## src/rtl/magic_nor_sequencer.sv

```systemverilog
// MAGIC crossbar sequencer: runs a NOR/NOT program over LANES rows in parallel, two cycles per op.
// Optional MAGIC_HAZARD_CHECK_EN flags and aborts ops whose destination aliases a source.

module magic_nor_lane #(
    parameter int CELLS = 32,
    parameter int AW    = 5
) (
    input  logic          clk,
    input  logic          rst,
    input  logic          col_we,
    input  logic [AW-1:0] col_addr,
    input  logic          col_bit,
    input  logic          do_init,
    input  logic          do_eval,
    input  logic          op_not,
    input  logic [AW-1:0] dst,
    input  logic [AW-1:0] src_a,
    input  logic [AW-1:0] src_b,
    input  logic [AW-1:0] rd_addr,
    output logic          rd_bit
);
    logic [CELLS-1:0] cells;
    logic va, vb;

    // Loops cover only real cells, so out-of-range addresses read 0 and write nothing.
    function automatic logic pick(input logic [CELLS-1:0] v, input logic [AW-1:0] a);
        logic r;
        r = 1'b0;
        for (int c = 0; c < CELLS; c++)
            if (a == AW'(c)) r = v[c];
        return r;
    endfunction

    assign va     = pick(cells, src_a);
    assign vb     = pick(cells, src_b);
    assign rd_bit = pick(cells, rd_addr);

    always_ff @(posedge clk or posedge rst) begin
        if (rst) begin
            cells <= '0;
        end else begin
            for (int c = 0; c < CELLS; c++) begin
                if (col_we && col_addr == AW'(c))
                    cells[c] <= col_bit;
                else if (do_init && dst == AW'(c))
                    cells[c] <= 1'b1;
                else if (do_eval && dst == AW'(c))
                    cells[c] <= op_not ? ~va : ~(va | vb);
            end
        end
    end
endmodule

module magic_nor_sequencer #(
    parameter int  LANES      = 8,
    parameter int  CELLS      = 32,
    parameter int  PROG_DEPTH = 16,
    localparam int AW         = $clog2(CELLS),
    localparam int PW         = $clog2(PROG_DEPTH),
    localparam int IW         = 1 + 3*AW
) (
    input  logic             clk,
    input  logic             rst,
    input  logic             prog_we,
    input  logic [PW-1:0]    prog_addr,
    input  logic [IW-1:0]    prog_data,
    input  logic [PW:0]      prog_len,
    input  logic             col_we,
    input  logic [AW-1:0]    col_addr,
    input  logic [LANES-1:0] col_data,
    input  logic             start,
    input  logic [AW-1:0]    rd_addr,
    output logic [LANES-1:0] rd_data,
    output logic             busy,
    output logic             done,
    output logic             err
);
    typedef enum logic [1:0] {S_IDLE, S_INIT, S_EVAL, S_DONE} state_t;

    localparam logic [PW:0] DEPTH_L = (PW+1)'(PROG_DEPTH);

    state_t         state;
    logic [PW-1:0]  pc;
    logic [PW:0]    len;
    logic [IW-1:0]  prog_mem [PROG_DEPTH];
    logic [IW-1:0]  ir;
    logic           op_not, hazard, idle, last, col_ok, do_init, do_eval;
    logic [AW-1:0]  dst, src_a, src_b;

    assign idle    = (state == S_IDLE);
    assign ir      = prog_mem[pc];
    assign op_not  = ir[IW-1];
    assign dst     = ir[3*AW-1 -: AW];
    assign src_a   = ir[2*AW-1 -: AW];
    assign src_b   = ir[AW-1:0];
    assign last    = ({1'b0, pc} == len - 1'b1);
    assign col_ok  = col_we && idle;
    assign do_init = (state == S_INIT) && !hazard;
    assign do_eval = (state == S_EVAL);

    // Program RAM survives reset on purpose.
    always_ff @(posedge clk)
        if (prog_we && idle) prog_mem[prog_addr] <= prog_data;

`ifdef MAGIC_HAZARD_CHECK_EN
    assign hazard = (dst == src_a) || (!op_not && dst == src_b);

    always_ff @(posedge clk or posedge rst) begin
        if (rst)                                       err <= 1'b0;
        else if (idle && start && prog_len != '0)      err <= 1'b0;
        else if (state == S_INIT && hazard)            err <= 1'b1;
    end
`else
    assign hazard = 1'b0;
    assign err    = 1'b0;
`endif

    always_ff @(posedge clk or posedge rst) begin
        if (rst) begin
            state <= S_IDLE;
            pc    <= '0;
            len   <= '0;
            busy  <= 1'b0;
            done  <= 1'b0;
        end else begin
            done <= 1'b0;
            case (state)
                S_IDLE: if (start) begin
                    if (prog_len != '0) begin
                        state <= S_INIT;
                        busy  <= 1'b1;
                        pc    <= '0;
                        len   <= (prog_len > DEPTH_L) ? DEPTH_L : prog_len;
                    end else begin
                        state <= S_DONE;
                        done  <= 1'b1;
                    end
                end
                S_INIT: if (hazard) begin
                    state <= S_DONE;
                    busy  <= 1'b0;
                    done  <= 1'b1;
                end else begin
                    state <= S_EVAL;
                end
                S_EVAL: if (last) begin
                    state <= S_DONE;
                    busy  <= 1'b0;
                    done  <= 1'b1;
                end else begin
                    pc    <= pc + 1'b1;
                    state <= S_INIT;
                end
                default: state <= S_IDLE;
            endcase
        end
    end

    for (genvar i = 0; i < LANES; i++) begin : g_lane
        magic_nor_lane #(.CELLS(CELLS), .AW(AW)) u_lane (
            .clk      (clk),
            .rst      (rst),
            .col_we   (col_ok),
            .col_addr (col_addr),
            .col_bit  (col_data[i]),
            .do_init  (do_init),
            .do_eval  (do_eval),
            .op_not   (op_not),
            .dst      (dst),
            .src_a    (src_a),
            .src_b    (src_b),
            .rd_addr  (rd_addr),
            .rd_bit   (rd_data[i])
        );
    end
endmodule

```

## config.mk

```make
export PLATFORM = ihp-sg13g2
export DESIGN_NAME = magic_nor_sequencer
export DESIGN_NICKNAME = d
export VERILOG_FILES = /design/src/rtl/magic_nor_sequencer.sv
export SDC_FILE = /design/constraint.sdc
export NUM_CORES = 1
export LEC_CHECK = 0
export ABC_AREA = 1
export BUFFER_PORTS_ARGS = -buffer_cell sg13g2_buf_2
export CELL_PAD_IN_SITES_DETAIL_PLACEMENT = 1
export CELL_PAD_IN_SITES_GLOBAL_PLACEMENT = 2
export CORE_MARGIN = 18
export CORE_UTILIZATION = 45
export CTS_CLUSTER_SIZE = 4
export DETAILED_ROUTE_END_ITERATION = 16
export PLACE_DENSITY_LB_ADDON = 0.1
export SLEW_MARGIN = 20
export SYNTH_ARGS = -nofsm -noshare
export SYNTH_HDL_FRONTEND = slang
export SYNTH_SLANG_ARGS = --single-unit
```

## constraint.sdc

```tcl
create_clock -name clk -period 17.7 [get_ports clk]
set_clock_uncertainty 0.2 [all_clocks]
set_input_delay 3.54 -clock clk [delete_from_list [all_inputs] [get_ports clk]]
set_output_delay 3.54 -clock clk [all_outputs]
set_load 0.02 [all_outputs]
```

==> reports/results.ini, run 1 <==
[finish]
drive_gt1_share_pct=31.5
multiInputGateArea_sq_um=37000
seq_area_sq_um=25700
post-route-util_pct=47.5
finalNetCount=5592
diodes=0
fillers=11500
area_delta_synth_final_pct=5.01

[outcome]
status=complete, but fails checks
violations=fanout limit

[sta]
tns_ns=0
hold_violations=0
setup_viol=0
worstMarginPinSlew_ns=1.36
final-max-slew-violation-count=0
max_freq_ghz=0.106
rsz0062_at_grt=false
fin_crit_sh_pct=53.1
finalCriticalPeriod_ns=9.40
drv_fanout=1
worst_hold_slack_ns=0.0839
slew_headroom_pct=45.7

[cts]
cts_root_buffer=buf_16
cts_setup_buffers=0
clk_latency_ns=0.42
cts_num_sinks=525
cts_inserted_buffers=181
clock_path_buffers=4
cts_resized=0
clk_pin_slew_ns=0.02
postCtsHoldBufs=0
cts_tree=done
ctsHtreeMaxLevel=5

[logic_synthesis]
synth_top_area_cell=dfrbpq_1
ys_seq_area_share_pct=34.7
netlist-cell-type-count=41
synthCells=5062
yosys_warnings=1
ys_seq_elements=525
ys.flop_type=dfrbpq_1
syn-cell-area_sq_um=74200
netlist_top_cells_area=dfrbpq_1, nand2_2, nand2_1
synthDominantCellAreaShare_pct=34.7
syn_area_per_cell_sq_um=14.7

[detailed_routing]
drt_iter0_drc=3239
metal4_length_mm=25.5
antenna_left=0
vias=37500
wl_mm=244
metal2Wirelength_mm=111
wire_per_inst_um=44.0
vias_per_cell=6.76
drt-pass1-iter-count=5
dr_wl_metal3_mm=103
drc=0

[worst_setup_path]
slowest_delay_ns=0.90
cp.required_ns=13.96
cp-start-kind=input pin
r2r_end=g_lane[2].u_lane.cells[17]
cp_num_cells=9
r2r_slack_ns=12.45
cp_num_buf_inv=5
path_class=input pin to primary output
crit_end=rd_data[0]
cp-startpoint=rd_addr[4]
crit_family=simple AND/OR/NAND/NOR gates
cp_cell_sequence=buf_2, inv_1, buf_1, buf_1, nor4_1, a22oi_1, nand4_1, or4_1, buf_2
path_max_fanout=8
reg2reg_from=pc[0]
r2r_cells=23
end_kind=primary output
crit_arrival_ns=5.66
cpMaxStageDelayCell=nor4_1

[die]
die_h_um=442
fp.dieW_um=442
start_util_pct=45.2
rows=107
tapCellCount=0
io_pins=59
dieArea_sq_um=195000
core-area_sq_um=164000

[grt]
antenna_found_initial=0
overflow=0
grt_pass1_vias=37200
grt_pass1_wl_mm=334
grt_max_degree=17
grt_usage_pct=15.8

[hold_path]
worstHoldPathType=flop to flop

[place]
hpwl_mm=196
place.gp.congestion=0.741
numPortBuffers=57

[power_and_ir_drop]
switchingPower_mw=3.59
swShare_pct=41.8
ir_worst_vdd_uv=4040
comb_power_share_pct=41.7
power.total_mw=8.60
intPower_mw=5.00
p_leak_nw=5400
power.density_nw_per_um2=110
power_frac_clock_pct=24.1
seq_power_share_pct=34.2

[run]
max_cap_violations=0

through the flow:
| stage | area (sq um) | std cells | setup WS, ns |
|---|---|---|---|
| after floorplan | 76100 | 5317 | 9.21 |
| after global placement | 69500 | 5361 | 8.42 |
| after detailed placement | 69500 | 5361 | 8.45 |
| after CTS | 77900 | 5548 | 8.44 |
| after global routing | 77900 | 5548 | 8.24 |
| final | 77900 | 5548 | 8.30 |
cell families after synthesis:
| family | after synthesis | synth area share [%] |
|---|---|---|
| AOI/OAI and AO/OA | 825 | 11.2 |
| and+or+nand+nor | 3065 | 38.7 |
| other | 2 | 0.0196 |
| DFF | 525 | 34.7 |
| xor gates and xnor gates | 3 | 0.0587 |
| muxes | 1 | 0.0244 |
| buffers and inverters | 641 | 15.4 |
worst register-to-register path, stage delays in order, from the launching register on:
cell      delay, ns
dfrbpq_1       0.40
buf_1          0.34
nand2_2        0.31
nor2_2         0.41
inv_4          0.12
nor2_1         0.11
nor2_2         0.06
nand3_1        0.07
nand2_2        0.11
nor2_2         0.25
nand3_1        0.85
nor2_2         0.18
nor2_2         0.13
nand2_1        0.07
nor2_2         0.04
nand2_2        0.03
nor2_2         0.04
nand2_2        0.18
buf_1          0.34
buf_1          0.36
buf_1          0.35
nand2_2        0.10
nand2_2        0.05
nand2_2        0.04
layer usage:
metal / vias to the layer above / global-route usage [%] / part of all wire, %
Metal5: - / 0.560 / 1.6
Metal3: 1852 / 24.6 / 42
Metal2: 17900 / 36.3 / 46
Metal1: 17400 / - / -
Metal4: 316 / 3.32 / 10
state kept, by name, summed over array words and instances, names as in the netlist:
| register | count |
|---|---|
| busy | 1 |
| done | 1 |
| g_lane.u_lane.cells | 256 |
| len | 5 |
| pc | 4 |
| prog_mem | 256 |
| state | 2 |
power groups by stage:
| stage | clock (mW) | sequential, mW | combinational, mW |
|---|---|---|---|
| 2_1_floorplan | 0 | 2.55 | 3.48 |
| 3_3_place_gp | 0 | 2.93 | 3.47 |
| 6_report | 2.07 | 2.94 | 3.58 |
| 5_1_grt | 2.14 | 2.96 | 3.86 |
| 4_1_cts | 2.07 | 2.92 | 3.54 |
| 3_5_place_dp | 0 | 2.92 | 3.53 |
worst min-delay path by stage:
| stage | startpoint | endpoint | slack, ns | cells past startpoint |
|---|---|---|---|---|
| after detailed placement | prog_mem[1][6] | prog_mem[1][6] | 0.08 | 2 |
| after CTS | prog_mem[1][6] | prog_mem[1][6] | 0.09 | 2 |
| after global placement | prog_mem[9][12] | prog_mem[9][12] | 0.08 | 2 |
| final | prog_mem[1][6] | prog_mem[1][6] | 0.08 | 2 |
| after floorplan | prog_mem[0][8] | prog_mem[0][8] | 0.07 | 2 |
| after global routing | prog_mem[0][11] | prog_mem[0][11] | 0.1 | 2 |
area by class of cell:
cell class	count	share of cell area [%]
tie	257	2.39
inverter	162	1.31
sequential	525	33.0
clock buffer	185	10.8
multi-input combinational	3894	47.5
clock inverter	2	0.0163
timing repair buffer	523	5.00
cells in the final DEF, fill, tap and decap left out, types with 2 or more instances in the layout:
| cell | n |
|---|---|
| nand2_1 | 962 |
| nor2b_1 | 90 |
| nor2_2 | 312 |
| nor3_2 | 6 |
| a22oi_1 | 103 |
| nor2_1 | 171 |
| buf_16 | 185 |
| or3_1 | 2 |
| a21oi_2 | 100 |
| nor4_1 | 9 |
| inv_2 | 6 |
| xnor2_1 | 3 |
| o21ai_1 | 313 |
| nand3_1 | 358 |
| or4_1 | 5 |
| inv_4 | 11 |
| a21oi_1 | 294 |
| dfrbpq_1 | 525 |
| tiehi | 256 |
| a221oi_1 | 11 |
| nor3_1 | 14 |
| buf_1 | 466 |
| nand2b_1 | 29 |
| and2_1 | 5 |
| inv_1 | 143 |
| and4_1 | 3 |
| a21o_1 | 4 |
| nand4_1 | 32 |
| nand2_2 | 921 |
| inv_8 | 3 |
| nor2b_2 | 143 |
| buf_2 | 57 |
cells in the mapped netlist (29+ instances only):
cell      number
nand2b_1      29
inv_1        142
buf_1        155
nand2_2      921
nor2_2       312
a21oi_2      100
nand2_1      962
nor2b_1       90
dfrbpq_1     525
nor2_1       171
o21ai_1      313
nor2b_2      143
a21oi_1      294
buf_16       100
buf_4         35
a22oi_1      103
nand3_1      358
buf_8        175
nand4_1       32
(Power assumes the default switching activity.)
==> run 2: changes to the inputs <==
--- a/config.mk
+++ b/config.mk
@@ -10,7 +10,7 @@
 export CELL_PAD_IN_SITES_DETAIL_PLACEMENT = 1
 export CELL_PAD_IN_SITES_GLOBAL_PLACEMENT = 2
 export CORE_MARGIN = 18
-export CORE_UTILIZATION = 45
+export CORE_UTILIZATION = 39
 export CTS_CLUSTER_SIZE = 4
 export DETAILED_ROUTE_END_ITERATION = 16
 export PLACE_DENSITY_LB_ADDON = 0.1
==> constraint.sdc (replaced) <==
create_clock -name clk -period 8.4 [get_ports clk]
set_clock_uncertainty 0.2 [all_clocks]
set_input_delay 1.68 -clock clk [delete_from_list [all_inputs] [get_ports clk]]
set_output_delay 1.68 -clock clk [all_outputs]
set_load 0.02 [all_outputs]
==> run 2 against run 1 <==
Against the previous run:
- sequential power grew 110%
- combinational power grew 110%
- final cell count shrank 0.13%
- the flow still finishes with violations (fanout limit)
- via count shrank 0.50%
- global-route usage shrank 1.2 points
- routed wire length grew 5.0%
- non-clock buffer count shrank 7
==> reports/results.ini, run 2 (same netlist as run 1, synthesis figures left out) <==
[detailed_routing]
drc=0  ; unchanged
drt-pass1-iter-count=5  ; unchanged
vias_per_cell=6.73  ; was 6.76
antenna_left=0  ; unchanged
wl_mm=256  ; was 244 mm
vias=37300  ; was 37500
drt_iter0_drc=3270  ; was 3239
wire_per_inst_um=46.2  ; was 44.0 um

[grt]
overflow=0  ; unchanged
grt_pass1_vias=37600  ; was 37200
grt_usage_pct=14.6  ; was 15.8%
grt_max_degree=17  ; unchanged
antenna_found_initial=3  ; was 0
grt_pass1_wl_mm=349  ; was 334 mm

[finish]
seq_area_sq_um=25700  ; unchanged
drive_gt1_share_pct=31.5  ; about the same
fillers=13500  ; was 11500
area_delta_synth_final_pct=4.94  ; was 5.01%
finalNetCount=5585  ; was 5592
final_common_cell=nand2_1  ; unchanged
most-common-layout-cells=nand2_1, nand2_2, dfrbpq_1, buf_1, nand3_1  ; unchanged
multiInputGateArea_sq_um=37000  ; unchanged
reg_top3=g_lane.u_lane.cells (256), prog_mem (256), len (5)  ; unchanged
diodes=0  ; unchanged

[die]
core-area_sq_um=189000  ; was 164000 sq um
io_pins=59  ; unchanged
fp.dieW_um=472  ; was 442 um
rows=115  ; was 107
die_h_um=472  ; was 442 um
dieArea_sq_um=223000  ; was 195000 sq um
start_util_pct=39.2  ; was 45.2%
tapCellCount=0  ; unchanged

[run]
max_cap_violations=0  ; unchanged

[cts]
ctsHtreeMaxLevel=5  ; unchanged
cts_inserted_buffers=181  ; unchanged
cts_tree=done  ; unchanged
clock_path_buffers=4  ; unchanged
postCtsHoldBufs=0  ; unchanged
clk_latency_ns=0.42  ; about the same
cts_root_buffer=buf_16  ; unchanged
clk_pin_slew_ns=0.02  ; about the same
cts_setup_buffers=0  ; unchanged
cts_resized=0  ; unchanged
cts_num_sinks=525  ; unchanged

[place]
place.gp.congestion=0.681  ; was 0.741
numPortBuffers=57  ; unchanged
hpwl_mm=204  ; was 196 mm
dp_slack_ns=2.98  ; was 8.45 ns

[worst_setup_path]
cp_num_buf_inv=3  ; was 5
cp.required_ns=6.52  ; was 13.96 ns
slowest_delay_ns=0.89  ; was 0.90 ns
crit_arrival_ns=3.77  ; was 5.66 ns
path_class=input pin to primary output  ; unchanged
end_kind=primary output  ; unchanged
cp-startpoint=rd_addr[1]  ; was rd_addr[4]
cpMaxStageDelayCell=nor4_1  ; unchanged
crit_family=simple AND/OR/NAND/NOR gates  ; unchanged
reg2reg_from=pc[0]  ; unchanged
cp_cell_sequence=buf_2, inv_1, nand2_1, nor4_1, a22oi_1, and4_1, nand4_1, or3_1, buf_2  ; was buf_2, inv_1, buf_1, buf_1, nor4_1, a22oi_1, nand4_1, or4_1, buf_2
cp_common_cell=buf_2
cp-start-kind=input pin  ; unchanged
path_max_fanout=8  ; unchanged

[outcome]
violations=fanout limit  ; unchanged
status=complete, but fails checks  ; unchanged

[power_and_ir_drop]
power.density_nw_per_um2=233  ; was 110 nW/um^2
p_leak_nw=7000  ; was 5400 nW
ir_worst_vdd_uv=15800  ; was 4040 uV

[sta]
post-route-worst-setup-slack_ns=2.75  ; was 8.30 ns
worstMarginPinSlew_ns=1.26  ; was 1.36 ns
hold_violations=0  ; unchanged
tns_ns=0  ; unchanged
fin_crit_sh_pct=67.2
setup_viol=0  ; unchanged
final-max-slew-violation-count=0  ; unchanged
max_freq_ghz=0.177
slew_headroom_pct=49.6  ; was 45.7%
finalCriticalPeriod_ns=5.65
rsz0062_at_grt=false  ; unchanged
drv_fanout=1  ; unchanged

[hold_path]
hp-start=prog_mem[9][12]  ; was prog_mem[1][6]
worstHoldPathType=flop to flop  ; unchanged

## run 2: changes by cell type in the layout (fill, tap and decap cells not counted)
cell	previous run	this run
buf_1	466	458
buf_2	57	58
## run 2: path summary, 6_finish.rpt
check                                                   to  cells after the start  slack (ns)
worst max-delay path                            rd_data[5]                      9        2.75
worst min-delay path                       prog_mem[9][12]                      2        0.08
worst max register to register  g_lane[2].u_lane.cells[12]                     29        3.32
worst min register to register             prog_mem[9][12]                      2        0.08
max in group asynchronous        g_lane[4].u_lane.cells[0]                      8        4.84
min in group asynchronous       g_lane[2].u_lane.cells[23]                      2        1.46
## run 2: where the power goes
group | switching, mW | total [mW] | internal, mW
registers | 1.21 | 6.19 | 4.98
clock network | 1.18 | 4.38 | 3.19
logic | 5.24 | 7.61 | 2.37
total | 7.63 | 18.2 | 10.5
## run 2: per-stage QoR
step / cell area, sq um / util, % / total power [mW] / cells / hold slack (ns)
floorplan: 76100 / - / 12.7 / 5317 / 0.0657
detailed placement: 69500 / 36.7 / 13.7 / 5354 / 0.0785
CTS: 77900 / 41.1 / 18.1 / 5541 / 0.0856
global route: 77900 / 41.1 / 19.0 / 5541 / 0.0961
global placement: 69500 / 36.7 / 13.6 / 5354 / 0.0754
finish: 77900 / 41.1 / 18.2 / 5541 / 0.0842
## run 2: per-layer routing
layer	routed length (um)	up-vias	share of wire, %	global-route usage [%]
Metal5	2930	-	1.1	0.279
Metal2	119000	18100	46	33.4
Metal3	113000	1639	44	23.7
Metal1	-	17400	-	-
Metal4	21100	196	8.2	2.10
## run 2: final cells by class
cell class | instances | area share (%)
multi-input cells | 3894 | 47.6
flip-flops and latches | 525 | 33.0
clock buffers | 185 | 10.8
repair buffers | 516 | 4.94
tie cells | 257 | 2.39
inverters | 162 | 1.31
clock inverters | 2 | 0.0163
## run 2: tightest hold or removal path, stage by stage (launching register included)
cell and delay, ns:
dfrbpq_1 0.17, nand2_1 0.04, o21ai_1 0.04
==> run 3: changes to the inputs <==
--- a/config.mk
+++ b/config.mk
@@ -5,12 +5,12 @@
 export SDC_FILE = /design/constraint.sdc
 export NUM_CORES = 1
 export LEC_CHECK = 0
-export ABC_AREA = 1
+export ABC_AREA = 0
 export BUFFER_PORTS_ARGS = -buffer_cell sg13g2_buf_2
 export CELL_PAD_IN_SITES_DETAIL_PLACEMENT = 1
 export CELL_PAD_IN_SITES_GLOBAL_PLACEMENT = 2
 export CORE_MARGIN = 18
-export CORE_UTILIZATION = 39
+export CORE_UTILIZATION = 40
 export CTS_CLUSTER_SIZE = 4
 export DETAILED_ROUTE_END_ITERATION = 16
 export PLACE_DENSITY_LB_ADDON = 0.1
==> constraint.sdc (replaced) <==
create_clock -name clk -period 5 [get_ports clk]
set_clock_uncertainty 0.2 [all_clocks]
set_input_delay 1 -clock clk [delete_from_list [all_inputs] [get_ports clk]]
set_output_delay 1 -clock clk [all_outputs]
set_load 0.02 [all_outputs]
==> run 3 against run 2 <==
Against the previous run:
- the run still ends with fanout limit unresolved
- setup slack lost 2.5 ns
- worst hold slack gained 0.030 ns
- routed wire length increased by 2.7%
- register-to-register slack got worse by 3.0 ns
- highest routed layer unchanged
==> reports/results.ini, run 3 <==
[die]
die_h_um=443  ; was 472 um
start_util_pct=40.3  ; was 39.2%
core-area_sq_um=164000  ; was 189000 sq um
dieArea_sq_um=196000  ; was 223000 sq um
io_pins=59  ; unchanged
fp.dieW_um=443  ; was 472 um
tapCellCount=0  ; unchanged
rows=107  ; was 115

[detailed_routing]
drt-pass1-iter-count=7  ; was 5
wire_per_inst_um=59.1  ; was 46.2 um
metal2Wirelength_mm=105  ; was 119 mm
vias_per_cell=8.23  ; was 6.73
routed.top_layer=Metal5  ; unchanged
antenna_left=0  ; unchanged
drc=0  ; unchanged
drt_iter0_drc=4016  ; was 3270
dr_wl_metal3_mm=125  ; was 113 mm
metal4_length_mm=24.1  ; was 21.1 mm
wl_mm=263  ; was 256 mm
vias=36600  ; was 37300

[place]
numPortBuffers=57  ; unchanged
place.gp.congestion=0.751  ; was 0.681
hpwl_mm=209  ; was 204 mm
dp_slack_ns=0.561  ; was 2.98 ns

[finish]
final_common_cell=dfrbpq_1  ; was nand2_1
reg_top3=g_lane.u_lane.cells (256), prog_mem (256), len (5)  ; unchanged
finalNetCount=4494  ; was 5585
most-common-layout-cells=dfrbpq_1, buf_1, a22oi_1, mux2_1, o21ai_1  ; was nand2_1, nand2_2, dfrbpq_1, buf_1, nand3_1
drive_gt1_share_pct=8.04  ; was 31.5%
area_delta_synth_final_pct=10.7  ; was 4.94%
diodes=0  ; unchanged

[logic_synthesis]
netlist_top_cells_area=dfrbpq_1, mux2_1, a22oi_1  ; was dfrbpq_1, nand2_2, nand2_1
synth_xor_area_share_pct=0.0657  ; was 0.0587%
ys_seq_elements=525  ; unchanged
synth_most_common_cell=dfrbpq_1  ; was nand2_1
synth_compound_area_share_pct=16.8  ; was 11.2%
synthDominantCellAreaShare_pct=38.8  ; was 34.7%
synth_comb_area_leader=simple AND/OR/NAND/NOR gates  ; unchanged
ys.flop_type=dfrbpq_1  ; unchanged
ys_seq_area_share_pct=38.8  ; was 34.7%
synth_top_area_cell=dfrbpq_1  ; unchanged
netlist_top_cells_count=dfrbpq_1, a22oi_1, mux2_1  ; was nand2_1, nand2_2, dfrbpq_1
synth.mux.area_fraction_pct=13.3  ; was 0.0244%
synthSimpleGateAreaFrac_pct=18.8  ; was 38.7%
yosys_warnings=1  ; unchanged
netlist-cell-type-count=45  ; was 41
synthCells=4072  ; was 5062
syn-cell-area_sq_um=66300  ; was 74200 sq um
syn_area_per_cell_sq_um=16.3  ; was 14.7 sq um

[worst_setup_path]
slowest_delay_ns=0.84  ; was 0.89 ns
path_class=flop to flop  ; was input pin to primary output
path_max_fanout=8  ; unchanged
crit_arrival_ns=4.78  ; was 3.77 ns
cp_common_cell=buf_1  ; was buf_2
cp-start-kind=flop  ; was input pin
cp_cell_sequence=buf_1, buf_1, buf_1, nand2b_1, nand3_1, nand4_1, buf_1, and4_1, buf_1, nor2b_1, buf_1, nand3_1, a21oi_1, nor4_1, a21oi_1, buf_4, o21ai_1  ; was buf_2, inv_1, nand2_1, nor4_1, a22oi_1, and4_1, nand4_1, or3_1, buf_2
end_kind=flop  ; was primary output
cp.required_ns=5.07  ; was 6.52 ns
cpMaxStageDelayCell=a21oi_1  ; was nor4_1

[sta]
slew_headroom_pct=47.2  ; was 49.6%
worstMarginPinSlew_ns=1.32  ; was 1.26 ns
max_freq_ghz=0.213
tns_ns=0  ; unchanged
hold_violations=0  ; unchanged
post-route-worst-setup-slack_ns=0.296  ; was 2.75 ns
fin_crit_sh_pct=94.1
drv_fanout=1  ; unchanged
setup_viol=0  ; unchanged
worst_hold_slack_ns=0.114  ; was 0.0842 ns
finalCriticalPeriod_ns=4.70
rsz0062_at_grt=false  ; unchanged
final-max-slew-violation-count=0  ; unchanged

[cts]
cts_tree=done  ; unchanged
clk_latency_ns=0.42  ; about the same
cts_num_sinks=525  ; unchanged
postCtsHoldBufs=0  ; unchanged
clock_path_buffers=4  ; unchanged
cts_resized=0  ; unchanged
clk_pin_slew_ns=0.02  ; about the same
ctsHtreeMaxLevel=5  ; unchanged
cts_inserted_buffers=181  ; unchanged
cts_root_buffer=buf_16  ; unchanged
cts_setup_buffers=0  ; unchanged

[outcome]
violations=fanout limit  ; unchanged
status=complete, but fails checks  ; unchanged

[run]
max_cap_violations=0  ; unchanged

[grt]
grt_pass1_vias=36100  ; was 37600
overflow=0  ; unchanged
grt_max_degree=17  ; unchanged
grt_pass1_wl_mm=355  ; was 349 mm
antenna_found_initial=0  ; was 3
grt_usage_pct=17.0  ; was 14.6%

[hold_path]
worstHoldPathType=flop to flop  ; unchanged

[run 3: cell types whose count changed after synthesis, moves of 120 or more]
cell / previous run / this run
buf_1: 155 / 359
nand3_1: 358 / 102
nor2b_2: 143 / 3
a22oi_1: 103 / 460
nand2_2: 921 / 5
mux2_1: 1 / 408
nand3b_1: 1 / 197
nor2_2: 312 / 18
nand2_1: 962 / 160
a21oi_1: 294 / 162
nor3_1: 14 / 134
[run 3: final timing paths]
path / start / to / slack (ns) / cells after the start
worst max-delay path: pc[2] / g_lane[6].u_lane.cells[9] / 0.30 / 17
worst min-delay path: prog_mem[11][11] / prog_mem[11][11] / 0.11 / 1
worst max register to register: pc[2] / g_lane[6].u_lane.cells[9] / 0.30 / 17
min in group asynchronous: rst / g_lane[4].u_lane.cells[13] / 0.78 / 2
worst min register to register: prog_mem[11][11] / prog_mem[11][11] / 0.11 / 1
max in group asynchronous: rst / g_lane[1].u_lane.cells[8] / 2.66 / 6
[run 3: cell families (layout without fill, tap and decap cells)]
logic type	count (synthesis)	after routing
AOI/OAI and AO/OA	1094	1094
xor gates and xnor gates	3	3
buffers and inverters	709	832
DFF	525	525
muxes	446	446
other	2	257
and+or+nand+nor	1293	1293
[run 3: layout make-up]
class                      count  area, sq um
clock buffer                 185         8390
clock inverter                 2         12.7
fill                       11000        91100
inverter                      55          318
multi-input combinational   2836        32500
sequential                   525        25700
tie                          257         1870
timing repair buffer         590         4560
[run 3: worst max-delay path: cells and delay by family (launching register included)]
kind                   cells  cell delay [ns]
AO/OA/AOI/OAI              3             1.04
buffers and inverters      7             1.94
flip-flops                 1             0.34
AND/OR/NAND/NOR            7             1.01
[run 3: routing by layer]
| layer | vias to the layer above | GRT usage (%) |
|---|---|---|
| Metal1 | 15600 | - |
| Metal2 | 17700 | 34.3 |
| Metal3 | 2608 | 29.7 |
| Metal4 | 683 | 2.62 |
| Metal5 | - | 1.62 |
[run 3: metrics by stage]
stage | utilization, % | cells | cell area (sq um)
floorplan | - | 4327 | 68100
global placement | 39.5 | 4263 | 65000
global route | 44.6 | 4450 | 73400
detailed placement | 39.5 | 4263 | 65000
finish | 44.6 | 4450 | 73400
CTS | 44.6 | 4450 | 73400
Power of run 3 is not shown: default switching activity piles up to over one toggle a cycle in this logic, so the estimate is an artifact.
